==> config.mk <==
export PLATFORM = asap7
export DESIGN_NAME = spi_shift_engine
export DESIGN_NICKNAME = d
export VERILOG_FILES = /design/src/rtl/spi_pkg.sv /design/src/rtl/spi_shift_engine.sv
export SDC_FILE = /design/constraint.sdc
export NUM_CORES = 1
export LEC_CHECK = 0
export BUFFER_PORTS_ARGS = -buffer_cell BUFx2_ASAP7_75t_R
export CORE_MARGIN = 1.5
export CORE_UTILIZATION = 58
export CORNER = WC
export CTS_CLUSTER_DIAMETER = 25
export CTS_CLUSTER_SIZE = 40
export DETAILED_ROUTE_END_ITERATION = 8
export PLACE_DENSITY_LB_ADDON = 0.08
export SETUP_SLACK_MARGIN = 2.0
export SLEW_MARGIN = 20
export SYNTH_ARGS = -nofsm -noshare
export SYNTH_HDL_FRONTEND = slang
export SYNTH_SLANG_ARGS = --single-unit
export TNS_END_PERCENT = 100
==> constraint.sdc <==
# times in ps, capacitances in fF
create_clock -name clk -period 430 [get_ports clk]
set_input_delay 21.5 -clock clk [delete_from_list [all_inputs] [get_ports clk]]
set_output_delay 21.5 -clock clk [all_outputs]
set_load 1 [all_outputs]
==> src/rtl/spi_pkg.sv <==
// Shared types and helpers for the SPI shift engine.
package spi_pkg;

  typedef enum logic {
    IDLE = 1'b0,
    XFER = 1'b1
  } state_t;

  localparam logic MSB_FIRST = 1'b0;
  localparam logic LSB_FIRST = 1'b1;

  // First bit to put on the wire for a word of (msb_idx+1) bits in the given order.
  function automatic logic head_bit(input logic [31:0] word,
                                    input logic [4:0]  msb_idx,
                                    input logic        order);
    return (order == MSB_FIRST) ? word[msb_idx] : word[0];
  endfunction

endpackage

==> src/rtl/spi_shift_engine.sv <==
// SPI data-path shifter: TX/RX shift registers, bit counter, buffered receive
// register with full/overrun flags and write-collision detection. All timing
// comes from single-cycle Sample_en/Shift_en strobes on the system clock.
module spi_shift_engine
  import spi_pkg::*;
#(
  parameter int DWIDTH = 8,
  parameter int CNT_W  = $clog2(DWIDTH + 1)
) (
  input  logic              clk,
  input  logic              rst,
  input  logic              Sample_en,
  input  logic              Shift_en,
  input  logic              Data_in,
  input  logic              Cpha,
  input  logic              Lsb_first,
  input  logic              Abort,
  input  logic              SPDR_wr_en,
  input  logic [DWIDTH-1:0] SPDR_in,
  input  logic              SPDR_rd_en,
  output logic [DWIDTH-1:0] SPDR_out,
  output logic              Data_out,
  output logic              Busy,
  output logic              Done,
  output logic              Rx_full,
  output logic              Ovr,
  output logic              Wcol
);

  localparam logic [4:0]       MSB_IDX  = 5'(DWIDTH - 1);
  localparam logic [CNT_W-1:0] LAST_CNT = CNT_W'(DWIDTH - 1);

  state_t            state_q, state_nxt;
  logic [DWIDTH-1:0] tx_reg, tx_next;
  logic [DWIDTH-1:0] rx_reg, rx_next;
  logic [DWIDTH-1:0] rx_buf;
  logic [CNT_W-1:0]  bit_cnt;
  logic              data_out_q, done_q, rx_full_q, ovr_q, wcol_q;
  logic              lsb_q, cpha_q, shifted_q;
  logic              load, do_sample, do_shift, complete;

  // Word as it looks after one more bit in each direction, in the latched order.
  assign rx_next = (lsb_q == LSB_FIRST) ? {Data_in, rx_reg[DWIDTH-1:1]}
                                        : {rx_reg[DWIDTH-2:0], Data_in};
  assign tx_next = (lsb_q == LSB_FIRST) ? {1'b0, tx_reg[DWIDTH-1:1]}
                                        : {tx_reg[DWIDTH-2:0], 1'b0};

  // State register.
  always_ff @(posedge clk or posedge rst) begin
    if (rst) state_q <= IDLE;
    else     state_q <= state_nxt;
  end

  // Next state and per-cycle actions; Abort overrides any strobe in XFER.
  always_comb begin
    state_nxt = state_q;
    load      = 1'b0;
    do_sample = 1'b0;
    do_shift  = 1'b0;
    complete  = 1'b0;
    case (state_q)
      IDLE: begin
        if (SPDR_wr_en) begin
          load      = 1'b1;
          state_nxt = XFER;
        end
      end
      XFER: begin
        if (Abort) begin
          state_nxt = IDLE;
        end else begin
          do_shift  = Shift_en;
          do_sample = Sample_en;
          if (Sample_en && (bit_cnt == LAST_CNT)) begin
            complete  = 1'b1;
            state_nxt = IDLE;
          end
        end
      end
      default: state_nxt = IDLE;
    endcase
  end

  // Transmit side: load latches order/phase; CPHA=1 spends its first strobe driving the head bit.
  always_ff @(posedge clk or posedge rst) begin
    if (rst) begin
      tx_reg     <= '0;
      data_out_q <= 1'b0;
      lsb_q      <= MSB_FIRST;
      cpha_q     <= 1'b0;
      shifted_q  <= 1'b0;
    end else if (load) begin
      tx_reg    <= SPDR_in;
      lsb_q     <= Lsb_first;
      cpha_q    <= Cpha;
      shifted_q <= 1'b0;
      if (!Cpha) data_out_q <= head_bit(32'(SPDR_in), MSB_IDX, Lsb_first);
    end else if (do_shift) begin
      if (cpha_q && !shifted_q) begin
        data_out_q <= head_bit(32'(tx_reg), MSB_IDX, lsb_q);
        shifted_q  <= 1'b1;
      end else begin
        tx_reg     <= tx_next;
        data_out_q <= head_bit(32'(tx_next), MSB_IDX, lsb_q);
      end
    end
  end

  // Receive shifter and bit counter.
  always_ff @(posedge clk or posedge rst) begin
    if (rst) begin
      rx_reg  <= '0;
      bit_cnt <= '0;
    end else if (load) begin
      rx_reg  <= '0;
      bit_cnt <= '0;
    end else if (do_sample) begin
      rx_reg  <= rx_next;
      bit_cnt <= bit_cnt + CNT_W'(1);
    end
  end

  // Receive buffer and status flags; a read in the completion cycle suppresses overrun.
  always_ff @(posedge clk or posedge rst) begin
    if (rst) begin
      rx_buf    <= '0;
      done_q    <= 1'b0;
      rx_full_q <= 1'b0;
      ovr_q     <= 1'b0;
      wcol_q    <= 1'b0;
    end else begin
      done_q <= complete;
      if (complete) rx_buf <= rx_next;

      if (complete)        rx_full_q <= 1'b1;
      else if (SPDR_rd_en) rx_full_q <= 1'b0;

      if (complete && rx_full_q && !SPDR_rd_en) ovr_q <= 1'b1;
      else if (SPDR_rd_en)                      ovr_q <= 1'b0;

      if (SPDR_wr_en && (state_q == XFER)) wcol_q <= 1'b1;
      else if (SPDR_rd_en)                 wcol_q <= 1'b0;
    end
  end

  assign SPDR_out = SPDR_rd_en ? rx_buf : '0;
  assign Data_out = data_out_q;
  assign Busy     = (state_q == XFER);
  assign Done     = done_q;
  assign Rx_full  = rx_full_q;
  assign Ovr      = ovr_q;
  assign Wcol     = wcol_q;

endmodule
==> flow_summary.toml <==
[power_and_ir_drop]
ir_worst_vdd_mv = 1.84
pwr-share-clk_pct = 18.9
p_comb_share_pct = 40.4
power_frac_seq_pct = 40.7
power_density_nw_per_um2 = 6320
intPower_uw = 152
leakage_nw = 372
p_sw_uw = 82.4
swShare_pct = 35.0

[worst_setup_path]
required_ps = 485
ff2ff_setup_slack_ps = 24
start_kind = "register"
cp_slowest_stage_delay_ps = 121
crit_arrival_ps = 461
path_cells = "OR3x1 > OR5x2 > INVx2 > AO21x2"
crit_buf_inv = 1
worstSetupPathType = "register to register"
crit_path_top_delay_cell = "OR5x2"
cp_max_fo = 12
worstSetupEndpointType = "register"
cp_top_family = "simple AND/OR/NAND/NOR gates"

[floorplanning]
dieWidth_um = 10.2
num_rows = 26
die-height_um = 10.2
coreArea_sq_um = 50.0
io_pins = 32
design.die.area_sq_um = 104
initial_core_util_pct = 59.9

[synthesis]
yosysTopAreaCell = "DFFASRHQNx1"
synth_common_cells = "DFFASRHQNx1, INVx1, OA21x2"
ys_types = 28
netlist_area_sq_um = 30.0
ys_ff_latch = 37
yosysMostFrequentCell = "DFFASRHQNx1"
synth_cells = 220
ys_seq_area_share_pct = 46.8
ys_async_sr_fraction_pct = 100
synthTopCellsByArea = "DFFASRHQNx1, OA21x2, AND2x2"
syn_area_per_cell_sq_um = 0.136
ys_warn_count = 1
synth_ff_type = "DFFASRHQNx1"
synth_top_area_share_pct = 46.8

[sta]
finalSetupTns_ps = 0
max_slew_margin_pct = 55.1
drv_slew = 0
final-setup-viol-count = 0
post-route-min-period_ps = 406
rsz0062_at_grt = "false"
fin_ws_ps = 23.9
period_share_pct = 94.4
fmax_mhz = 2460
hold_violations = 0
clock_skew_ps = 7.57
worst-slew-pin-transition_ps = 144

[flow_run]
cap_violations = 0

[route]
m3_wirelength_um = 256
m2Wirelength_um = 221
wirelength_um = 557
route.m4.wl_um = 57
vias = 2250
drcViolationCount = 0
firstDrtPassIters = 2
postRouteAntennaNets = 0
wl_per_cell_um = 1.54
drt_iter0_drc = 32
vias_per_cell = 6.22

[cts]
cts.path.max_buffers = 2
h-tree-depth = 2
cts_tree = "done"
path_clk_slew_ps = 56
cts_root_buf = "BUFx2"
clock_latency_ps = 79
cts_sinks = 37
cts_buffers = 5

[place]
dp_slack_ps = 31.8
dp_hpwl_um = 405
portBuffers = 31
gp_congestion = 0.528

[global_route]
grt_use_total_pct = 6.89
gr-total-overflow = 0
grt_pass1_wl_um = 909
grt_pass1_vias = 2046
grt_max_degree = 38

[cells_and_area]
syn_to_final_growth_pct = 24.1
antenna_cells = 0
layout.nets = 327
layout-drive-gt1-share_pct = 43.2

[worst_hold_path]
holdCritPathClass = "input port to async pin"

[run_status]
status = "completed"
repair_timing:
action	CTS	global route
hold buffers	17	2
gates resized for setup	0	0
setup buffers	0	0
endpoints found under the hold margin	52	17
power by group through the flow:
stage / registers, mW / clock network, mW / logic [mW]
final: 0.0956 / 0.0443 / 0.0951
after global routing: 0.0968 / 0.0476 / 0.0997
after CTS: 0.0957 / 0.0451 / 0.0936
after detailed placement: 0.0978 / 0 / 0.0909
after global placement: 0.0977 / 0 / 0.0904
after floorplan: 0.0956 / 0 / 0.0806
layer usage:
| metal | share of wire [%] | GRT usage [%] | vias to the layer above |
|---|---|---|---|
| M1 | - | - | 860 |
| M2 | 40 | 16.0 | 1222 |
| M3 | 46 | 12.9 | 146 |
| M4 | 10 | 2.40 | 22 |
| M5 | 3.9 | 2.49 | 0 |
| M6 | 0 | 0 | 0 |
| M7 | 0 | 0 | - |
worst paths after layout:
| path | from | to | cells past startpoint |
|---|---|---|---|
| min in group clk | Shift_en | Data_out | 4 |
| max in group asynchronous | rst | shifted_q | 6 |
| min reg2reg | Wcol | Wcol | 2 |
| max | bit_cnt[1] | rx_buf[6] | 4 |
| min | rst | rx_buf[0] | 4 |
| max reg2reg | bit_cnt[1] | rx_buf[6] | 4 |
stage by stage:
step           hold slack (ps)  power (mW)  cell area [sq um]  cells  utilization [%]
2_1_floorplan             32.9       0.176               31.6    256                -
3_3_place_gp              61.2       0.188               34.8    333             69.6
3_5_place_dp              61.2       0.189               34.8    333             69.6
4_1_cts                 0.0476       0.234               36.8    358             73.5
5_1_grt                   2.83       0.244               37.2    362             74.3
6_report                  4.37       0.235               37.2    362             74.3
cell type report:
cell class | instances | area, sq um
Clock buffer | 6 | 0.539
Clock inverter | 2 | 0.160
Fill cell | 261 | 12.8
Inverter | 34 | 1.52
Multi-Input combinational cell | 136 | 13.4
Sequential cell | 37 | 14.0
Tap cell | 52 | 1.52
Tie cell | 37 | 1.62
Timing Repair Buffer | 58 | 4.39
cells by family after synthesis:
logic type	share of synthesized area, %
xor gates and xnor gates	0.535
DFF	46.8
AOI/OAI and AO/OA	24.8
other	0.146
and+or+nand+nor	19.5
buffers and inverters	8.27
cells in the final DEF (no fill, tap or decap), types with 2 or more instances in the layout:
master / n
BUFx2: 60
OAI21x1: 9
AND2x2: 18
OA21x2: 29
AO21x2: 6
INVx1: 32
NOR2x1: 6
AND3x1: 6
AOI21x1: 2
OA211x2: 7
NAND2x1: 18
AO21x1: 15
INVx2: 2
TIEHIx1: 37
BUFx6f: 2
OR3x1: 10
DFFASRHQNx1: 37
worst min-delay path: stages:
cell	delay (ps)
BUFx2	23
BUFx2	26
BUFx2	27
INVx2	43
Power figures use the tool's default switching activity.
